File: src/rtl/pipe_hazard_ctrl.sv
// Hazard/stall controller for a 5-stage pipeline: load-use bubbles, branch flushes,
// data-memory wait stalls with timeout, and halt handling.
module pipe_hazard_ctrl (
  input  logic       clk,
  input  logic       rst,
  input  logic [2:0] id_rs,
  input  logic [2:0] id_rt,
  input  logic       id_rs_used,
  input  logic       id_rt_used,
  input  logic [2:0] ex_rd,
  input  logic       ex_regWrite,
  input  logic       ex_memRead,
  input  logic       branch_taken,
  input  logic       dmem_req,
  input  logic       dmem_done,
  input  logic       wb_halt,
  output logic       front_stall,
  output logic       idex_bubble,
  output logic       ifid_flush,
  output logic       idex_flush,
  output logic       pipe_stall,
  output logic       halted,
  output logic       err,
  output logic [1:0] state
);

  typedef enum logic [1:0] {
    RUN      = 2'b00,
    MEM_WAIT = 2'b01,
    HALTED   = 2'b10,
    BAD      = 2'b11
  } state_t;

  state_t     cur, nxt;
  logic [3:0] cnt, cnt_nxt;
  logic       halted_q, halted_nxt;
  logic       err_q, err_nxt;
  logic       stall_raw;
  logic       mem_wait;
  logic       lu;

  assign mem_wait = dmem_req & ~dmem_done;

  assign lu = ex_memRead & ex_regWrite &
              ((id_rs_used & (id_rs == ex_rd)) | (id_rt_used & (id_rt == ex_rd)));

  always_ff @(posedge clk) begin
    if (!rst) begin
      cur      <= RUN;
      cnt      <= 4'd0;
      halted_q <= 1'b0;
      err_q    <= 1'b0;
    end else begin
      cur      <= nxt;
      cnt      <= cnt_nxt;
      halted_q <= halted_nxt;
      err_q    <= err_nxt;
    end
  end

  always_comb begin
    nxt        = cur;
    cnt_nxt    = cnt;
    halted_nxt = halted_q;
    err_nxt    = err_q;
    stall_raw  = 1'b0;
    case (cur)
      RUN: begin
        stall_raw = mem_wait;
        if (mem_wait) begin
          nxt     = MEM_WAIT;
          cnt_nxt = 4'd0;
        end else if (wb_halt) begin
          nxt        = HALTED;
          halted_nxt = 1'b1;
        end
      end
      MEM_WAIT: begin
        stall_raw = ~dmem_done;
        if (dmem_done) begin
          // Release cycle is unstalled, so a halt in WB is honoured here too.
          if (wb_halt) begin
            nxt        = HALTED;
            halted_nxt = 1'b1;
          end else begin
            nxt = RUN;
          end
        end else begin
          cnt_nxt = cnt + 4'd1;
          if (cnt == 4'd14) begin
            nxt     = HALTED;
            err_nxt = 1'b1;
          end
        end
      end
      default: stall_raw = 1'b1;
    endcase
  end

  assign pipe_stall  = rst & stall_raw;
  assign ifid_flush  = rst & ~stall_raw & branch_taken;
  assign idex_flush  = rst & ~stall_raw & branch_taken;
  assign front_stall = rst & ~stall_raw & ~branch_taken & lu;
  assign idex_bubble = rst & ~stall_raw & ~branch_taken & lu;
  assign halted      = halted_q;
  assign err         = err_q | (cur == BAD);
  assign state       = cur;

endmodule

File: config.mk
export PLATFORM = ihp-sg13g2
export DESIGN_NAME = pipe_hazard_ctrl
export DESIGN_NICKNAME = d
export VERILOG_FILES = /design/src/rtl/pipe_hazard_ctrl.sv
export SDC_FILE = /design/constraint.sdc
export NUM_CORES = 1
export LEC_CHECK = 0
export BUFFER_PORTS_ARGS = -buffer_cell sg13g2_buf_2
export CORE_AREA = 25 25 88 91
export DETAILED_ROUTE_END_ITERATION = 10
export DIE_AREA = 0 0 113 116
export HOLD_SLACK_MARGIN = 0.08
export SYNTH_ARGS = -nofsm -noshare
export SYNTH_HDL_FRONTEND = slang
export SYNTH_SLANG_ARGS = --single-unit
export TNS_END_PERCENT = 20
File: constraint.sdc
create_clock -name clk -period 2.02 [get_ports clk]
set_clock_uncertainty 0.05 [all_clocks]
set_input_delay 0.101 -clock clk [delete_from_list [all_inputs] [get_ports clk]]
set_output_delay 0.101 -clock clk [all_outputs]
set_load 0.02 [all_outputs]
After elaboration in Yosys (flattened, before gate mapping)
Index checks and enable logic that the tools add are counted.
W data, S select, Z words.
- add/sub/neg operators: 1
- multiply operators: 0
- divide/modulo/power cells: 0
- order comparisons: 0
- equality and inequality tests: 11
- shifts and indexed selects: 0
- multiplexer cells: 14
- bitwise gates (word level): 15
- reductions and logical operators: 6
- operators by type and width (kind ; count):
    $reduce_and A3 Y1 ; 4
    $and A1 B1 Y1 ; 10
    $mux W2 ; 5
    $mux W4 ; 2
    $ne A2 B2 Y1 const B ; 4
    $pmux W4 S2 ; 1
    $eq A3 B3 Y1 ; 2
    $ne A3 B3 Y1 const B ; 2
    $add A4 B1 Y4 const B ; 1
    $eq A4 B4 Y1 const B ; 1
    $pmux W1 S2 ; 2
    $pmux W2 S2 ; 1
    $mux W1 ; 3
    $not A1 Y1 ; 3
    $eq A2 B1 Y1 const B ; 1
    $eq A2 B2 Y1 const B ; 1
    $logic_not A2 Y1 ; 1
    $or A1 B1 Y1 ; 2
    $reduce_bool A2 Y1 ; 1
- register bits: 8
- latch bits: 0
- RAM bits: 0
- bits in read-only memories: 0
- input port bits: 19
- output and inout port bits: 9
- logic and storage cells: 51
- memories kept: 0

Longest topological paths before layout
Gate-level depths: netlist (run 1).
- depth in word-level cells: 7
- mapped depth: 6
- depth with buffers taken out: 4

Worst setup path before layout (run 1)
OpenSTA, ideal clock, no wires.
- path kind: register -> output
- start: register cur[0] (netlist: state[0])
- end: output idex_bubble
- arrival: 1045 ps
- data required time: 1869 ps
- slack: 824 ps
- cell stages (with the launch flop): 7
- path buffers: 2
- path through: dfrbpq_1 -> buf_8 -> or2_2 -> a21oi_2 -> nand4_1 -> a21oi_1 -> buf_1
- word-level cells in the longest chain between the ends: 6
- elaborated cells between the ends (all ways): 7
- classes of those cells: eq/ne (1); mux (1); bitwise (4); reduce/logical (1)
- ends and longest elaborated chain (element ; line ; source):
    from (decl) ; 34 ; state_t cur, nxt;
    from (signal assigned) ; 54 ; cur <= nxt;
    $eq A2 B1 Y1 / $logic_not A2 Y1 (equally long branches) ; 67 ; case (cur)
    $pmux W1 S2 (*) ; 67 ;
    $not A1 Y1 (*) ; -- ;
    $and A1 B1 Y1 (*) (3 in a row) ; -- ;
    to (decl) ; 18 ; output logic idex_bubble,
Mark *: on every way between the ends. The rest lies on a longest branch, timed or not.

Worst setup path in the final report (run 1)
- start: register cur[0] (netlist: state[0])
- end: output front_stall
- word-level cells in the longest chain between the ends: 6
- elaborated cells between the ends (all ways): 7
- classes of those cells: eq/ne (1); mux (1); bitwise (4); reduce/logical (1)
- ends and longest elaborated chain (element ; line ; source):
    $eq A2 B1 Y1 / $logic_not A2 Y1 (equally long branches) ; 67 ;
    $pmux W1 S2 (*) ; 67 ;
    $not A1 Y1 (*) ; 103 ; assign front_stall = rst & ~stall_raw & ~branch_taken & lu;
    $and A1 B1 Y1 (*) (3 in a row) ; 103 ;
    to (decl) ; 17 ; output logic front_stall,
Marks and branches as above.

==> results.ini, run 1 <==
[clocking]
clkTransAtPathRegs_ns=0.05
h-tree-depth=1
cts.sinks=8
tritoncts=done
clockRootBuffer=buf_2
cts_setup_buffers=0
clk_latency_ns=0.15
cts_resized=0
cts_buffers=3
cts_hold_buf=0
clockBufferDepth=2

[sta]
fmax_mhz=855.8
finalSetupViolCount=0
drv_fanout=0
hold_viol_final=0
maxSlewViolCount=0
fin_crit_sh_pct=57.85
setup_tns_ns=0
relSlewSlack_pct=94.73
tightest_slew_ns=0.1322
period_needed_ns=1.168
rsz0062_at_grt=no
fin_hold_ws_ns=0.08748

[floorplan]
initial_core_util_pct=24.62
die_area_um2=13110
ios=28
die_h_um=116
die_x_um=113
taps=0
fp-row-count=17
core_area_um2=4010

[placed_design]
io_buffers=27
post_dp_cell_area_um2=1252
dp_hpwl_um=2079
gp_congestion=0.5743

[setup_path]
crit_slowest_cell=dfrbpq_1
startpoint_type=register
arrival_ns=1.02
max_stage_delay_ns=0.21
r2r-start=state[1]
critPathTopFamily=simple AND/OR/NAND/NOR gates
worstPathMaxFanout=6
path_buf_inv=1
setup.worst_path.start=state[0]
endpoint_kind=primary output
path_cells=or2_2, a21oi_2, nand4_1, a21oi_1, buf_2
required_ns=1.87
crit_type=register to primary output

[synthesis]
syn-instance-count=65
synth_ff_type=dfrbpq_1
ys_seq_area_share_pct=39.71
ys_seq_elements=8
synth.distinct_cells=26
post_synth.cell_area_avg_um2=15.19
syn_area_um2=987.0
yosys_warnings=1

[pwr]
vdd_drop_max_uv=1185
leakagePower_nw=176.8
finalPower_w=0.0003405
power_density_nw_per_um2=266.2

[final_layout]
fillers=268
final_util_pct=31.90
final_cell_mix=30 x buf_2, 8 x dfrbpq_1, 8 x tiehi
multi_input_area_um2=533.4
drive_gt1_share_pct=34.00
area_growth_pct=29.60
nets=121
final_common_cell=buf_2
num_antenna_cells=0
fin_area_um2=1279
layout.area.seq_um2=391.9

[drt]
vias=524
wl_per_cell_um=23.98
viasPerCell=5.240
drtIter0Drc=21
dr.pass1.iters=3
routed_wl_um=2398
drc=0
detail-route-antenna-nets=0

[worst_hold_path]
min_from=rst
hold_class=primary input to register

[flow_run]
cap_violations=0

[global_routing]
antenna_found_initial=0
grt_pass1_wl_um=3844
grt_pass1_vias=593
grtUsageTotal_pct=2.755
grt_overflow=0
grt_start_max_net_pins=7

[outcome]
status=complete, no violations

[through the flow]
stage | worst slack, ns | cells
2_1_floorplan | 0.8236 | 72
3_3_place_gp | 1.052 | 97
3_5_place_dp | 1.013 | 97
4_1_cts | 0.8271 | 100
5_1_grt | 0.7367 | 100
6_report | 0.8515 | 100
[logic make-up (layout without fill, tap and decap cells)]
kind of cell           after synthesis  count (layout)  synth area share [%]
XOR/XNOR                             6               6                 8.824
AO/OA/AOI/OAI                       12              12                 13.23
flip-flops                           8               8                 39.71
multiplexers                         1               1                 1.838
buffers and inverters                6              34                 5.515
AND/OR/NAND/NOR                     31              31                 30.15
other                                1               8                0.7354
[power by group]
group	internal (W)	switching [W]
combinational	0.0000264	0.0000279
sequential	0.000220	0.00000367
clock	0.0000294	0.0000335
[state kept, by name, indices dropped and copies added, names as in the netlist]
name	flops
cnt	4
err_q	1
halted	1
state	2
[Yosys cell counts, types with 2 or more instances]
master	instances	area, um2
a21o_1	2	25.40
a21oi_1	5	45.36
a22oi_1	2	21.70
and2_1	3	27.22
and3_1	4	50.80
buf_1	2	14.52
dfrbpq_1	8	391.9
inv_1	3	16.33
nand2_1	4	29.03
nand4_1	3	32.66
nor2_1	4	29.03
nor2b_1	6	54.43
xnor2_1	6	87.09
[worst register-to-register path, stage delays in order (launching register included)]
cell	delay (ns)
dfrbpq_1	0.24
nor2_2	0.14
and4_2	0.22
or2_1	0.07
and3_1	0.11
[per-layer routing]
metal | track usage [%] | vias to the layer above | wire, um
Metal5 | 0 | - | 0
Metal4 | 0 | 0 | 39
Metal3 | 5.403 | 4 | 1299
Metal2 | 5.591 | 230 | 1059
Metal1 | - | 290 | -
[worst paths after layout]
kind	to	slack (ns)	cells after the start
setup / recovery	front_stall	0.85	5
hold / removal	cnt[0]	0.09	2
setup reg to reg	cnt[2]	1.07	4
hold reg to reg	err_q	0.24	2
[final cells by class]
class	instances	area share, %
multi-input cells	50	41.70
flip-flops and latches	8	30.64
repair buffers	28	19.72
tie cells	8	4.539
clock buffers	3	2.128
inverters	3	1.277
No activity file was read; power rests on OpenSTA's default activity.
==> run 2, diff against run 1 <==
--- a/config.mk
+++ b/config.mk
@@ -5,6 +5,7 @@
 export SDC_FILE = /design/constraint.sdc
 export NUM_CORES = 1
 export LEC_CHECK = 0
+export ABC_AREA = 1
 export BUFFER_PORTS_ARGS = -buffer_cell sg13g2_buf_2
 export CORE_AREA = 25 25 88 91
 export DETAILED_ROUTE_END_ITERATION = 10
==> constraint.sdc (replaced) <==
create_clock -name clk -period 1 [get_ports clk]
set_clock_uncertainty 0.05 [all_clocks]
set_input_delay 0.05 -clock clk [delete_from_list [all_inputs] [get_ports clk]]
set_output_delay 0.05 -clock clk [all_outputs]
set_load 0.02 [all_outputs]
==> run 2 against run 1 <==
  * Highest routed layer unchanged
  * Sequential share of layout area is 2.9 points lower
  * Count of clock-buffer cells in the layout is the same
  * Largest power group unchanged
  * Cell count increased by 24%
  * Largest cell class unchanged
==> results.ini, run 2 <==
[outcome]
status=complete, no violations

[clocking]
clkTransAtPathRegs_ns=0.05
h-tree-depth=1
clockRootBuffer=buf_2
clockBufferDepth=2
cts_buffers=3
clk_latency_ns=0.16
cts.sinks=8
tritoncts=done

[global_routing]
grt_start_max_net_pins=8
grtUsageTotal_pct=3.014
grt_pass1_wl_um=4176
grt_pass1_vias=644
antenna_found_initial=0
grt_overflow=0

[floorplan]
die_area_um2=13110
initial_core_util_pct=25.79
taps=0
die_x_um=113
fp-row-count=17
core_area_um2=4010
ios=28
die_h_um=116

[sta]
fmax_mhz=1016
maxSlewViolCount=0
rsz0062_at_grt=yes
finalSetupViolCount=0
period_needed_ns=0.9846
hold_viol_final=0
tightest_slew_ns=0.1627
relSlewSlack_pct=93.51
drv_fanout=0
setup_tns_ns=0
fin_crit_sh_pct=98.46
fin_ws_ns=0.01541

[drt]
detail-route-antenna-nets=0
wl_per_cell_um=22.94
drtIter0Drc=59
viasPerCell=5.153
drc=0
dr.pass1.iters=4
routed_wl_um=2845
vias=639

[setup_path]
path_cells=nor2_2, nor3_2, buf_1, nor4_2, buf_2
crit_slowest_cell=dfrbpq_2
reg2reg_slack_ns=0.06
r2r_cells=6
rr_endpoint=cnt[2]
arrival_ns=0.88
crit_type=register to primary output
critPathTopFamily=simple AND/OR/NAND/NOR gates
required_ns=0.90
worstPathMaxFanout=6
r2r-start=state[0]
endpoint_kind=primary output
path_buf_inv=2
startpoint_type=register
max_stage_delay_ns=0.22

[final_layout]
final_cell_mix=31 x buf_2, 16 x nand2_1, 10 x inv_1
final_util_pct=35.61
nets=145
final_common_cell=buf_2
num_antenna_cells=0
area_growth_pct=38.07
fin_area_um2=1428
largest_reg_flops=4
drive_gt1_share_pct=33.87
regMostFlops=cnt

[placed_design]
pre_cts_slack_ns=0.06617
gp_congestion=0.5891
dp_hpwl_um=2309
io_buffers=27
post_dp_cell_area_um2=1315

[pwr]
internal_power_w=0.0006143
netSwitchingFraction_pct=25.86
vdd_drop_max_uv=6387
p_seq_share_pct=58.7
comb_power_share_pct=25.1
finalPower_w=0.0008288
p_sw_w=0.0002143
clock_power_share_pct=16.2
leakagePower_nw=162.2
power_density_nw_per_um2=580.4

[worst_hold_path]
hold_depth=3
whs_endpoint=err_q
hold_class=primary input to register
min_from=rst

[synthesis]
ys_top_cells_by_count=16 x nand2_1, 10 x inv_1, 10 x nor2_1, 8 x a21oi_1, 8 x dfrbpq_1
synth.top_cell.area_share_pct=37.89
post_synth.cell_area_avg_um2=12.46
yosysMostFrequentCell=nand2_1
synth_top_area_cell=dfrbpq_1
syn_area_um2=1034
synthTopCellsByArea=dfrbpq_1 38%, nand2_1 11%, a21oi_1 7.0%, nor2_1 7.0%, xor2_1 5.6%
synth_ff_type=dfrbpq_1
yosys_warnings=1
ys_seq_area_share_pct=37.89
synth.distinct_cells=20
ys_seq_elements=8
syn-instance-count=83

[flow_run]
cap_violations=0

==> run 2: cell count changes in the layout (fill, tap and decap cells not counted), sizes merged, moves of 3 or more <==
cell   before  now
inv         3   11
xnor2       6    1
nand3       1    5
nor2        5   13
and2        3    0
nor2b       6    3
xor2        0    4
nand2       4   16
and3        4    1
nand4       3    0
buf        31   34
nor3        1    5
==> run 2: kinds of logic after synthesis <==
| group | after synthesis | share of synthesized area (%) |
|---|---|---|
| buf+inv | 13 | 7.719 |
| compound gates | 11 | 9.649 |
| flops | 8 | 37.89 |
| xor+xnor | 5 | 7.018 |
| simple gates | 45 | 37.02 |
| other cells | 1 | 0.7018 |
==> run 2: timing repair <==
action,CTS,global route
resized for setup,4,1
hold endpoints to repair,6,0
setup endpoints to repair,5,8
setup buffers,2,2
hold buffers,2,0
pin swaps,1,1
==> run 2: worst max-delay path by stage <==
stage,startpoint,cells after the start,slack (ns),to
after floorplan,state[1],3,-0.07,ifid_flush
after global placement,state[0],5,0.10,cnt[2]
after detailed placement,state[1],7,0.07,state[0]
after CTS,state[0],6,0.02,idex_bubble
after global routing,state[0],5,-0.05,ifid_flush
final,state[0],5,0.02,ifid_flush
==> run 2: area by class of cell <==
type	instances	area (um2)
clock buffer	3	27.22
fill	291	2582
inverter	11	65.32
multi-input combinational	61	573.4
sequential	8	395.5
tie	8	58.06
timing repair buffer	33	308.4
==> run 2: per-stage QoR <==
stage / hold slack, ns / std cells
2_1_floorplan: 0.08707 / 90
3_3_place_gp: 0.2211 / 115
3_5_place_dp: 0.2162 / 115
5_1_grt: 0.1034 / 124
6_report: 0.1029 / 124
4_1_cts: 0.09368 / 122
==> run 2: power by group through the flow <==
stage	logic (W)	registers, W	clock network (W)
finish	0.000208	0.000486	0.000135
global route	0.000230	0.000487	0.000156
CTS	0.000201	0.000485	0.000141
detailed placement	0.000186	0.000487	0
global placement	0.000182	0.000486	0
floorplan	0.0000978	0.000495	0
==> run 2: metal layers <==
layer	GRT usage (%)	up-vias	routed length, um
Metal5	0	-	0
Metal4	0	0	66
Metal3	5.179	12	1417
Metal2	7.032	283	1360
Metal1	-	344	-
==> run 2: worst register-to-register path: stages, from the launching register on <==
cell	delay [ns]
dfrbpq_2	0.22
nor2_2	0.05
nor3_2	0.13
buf_2	0.15
nor2b_2	0.13
nor2_2	0.04
nor2_2	0.05
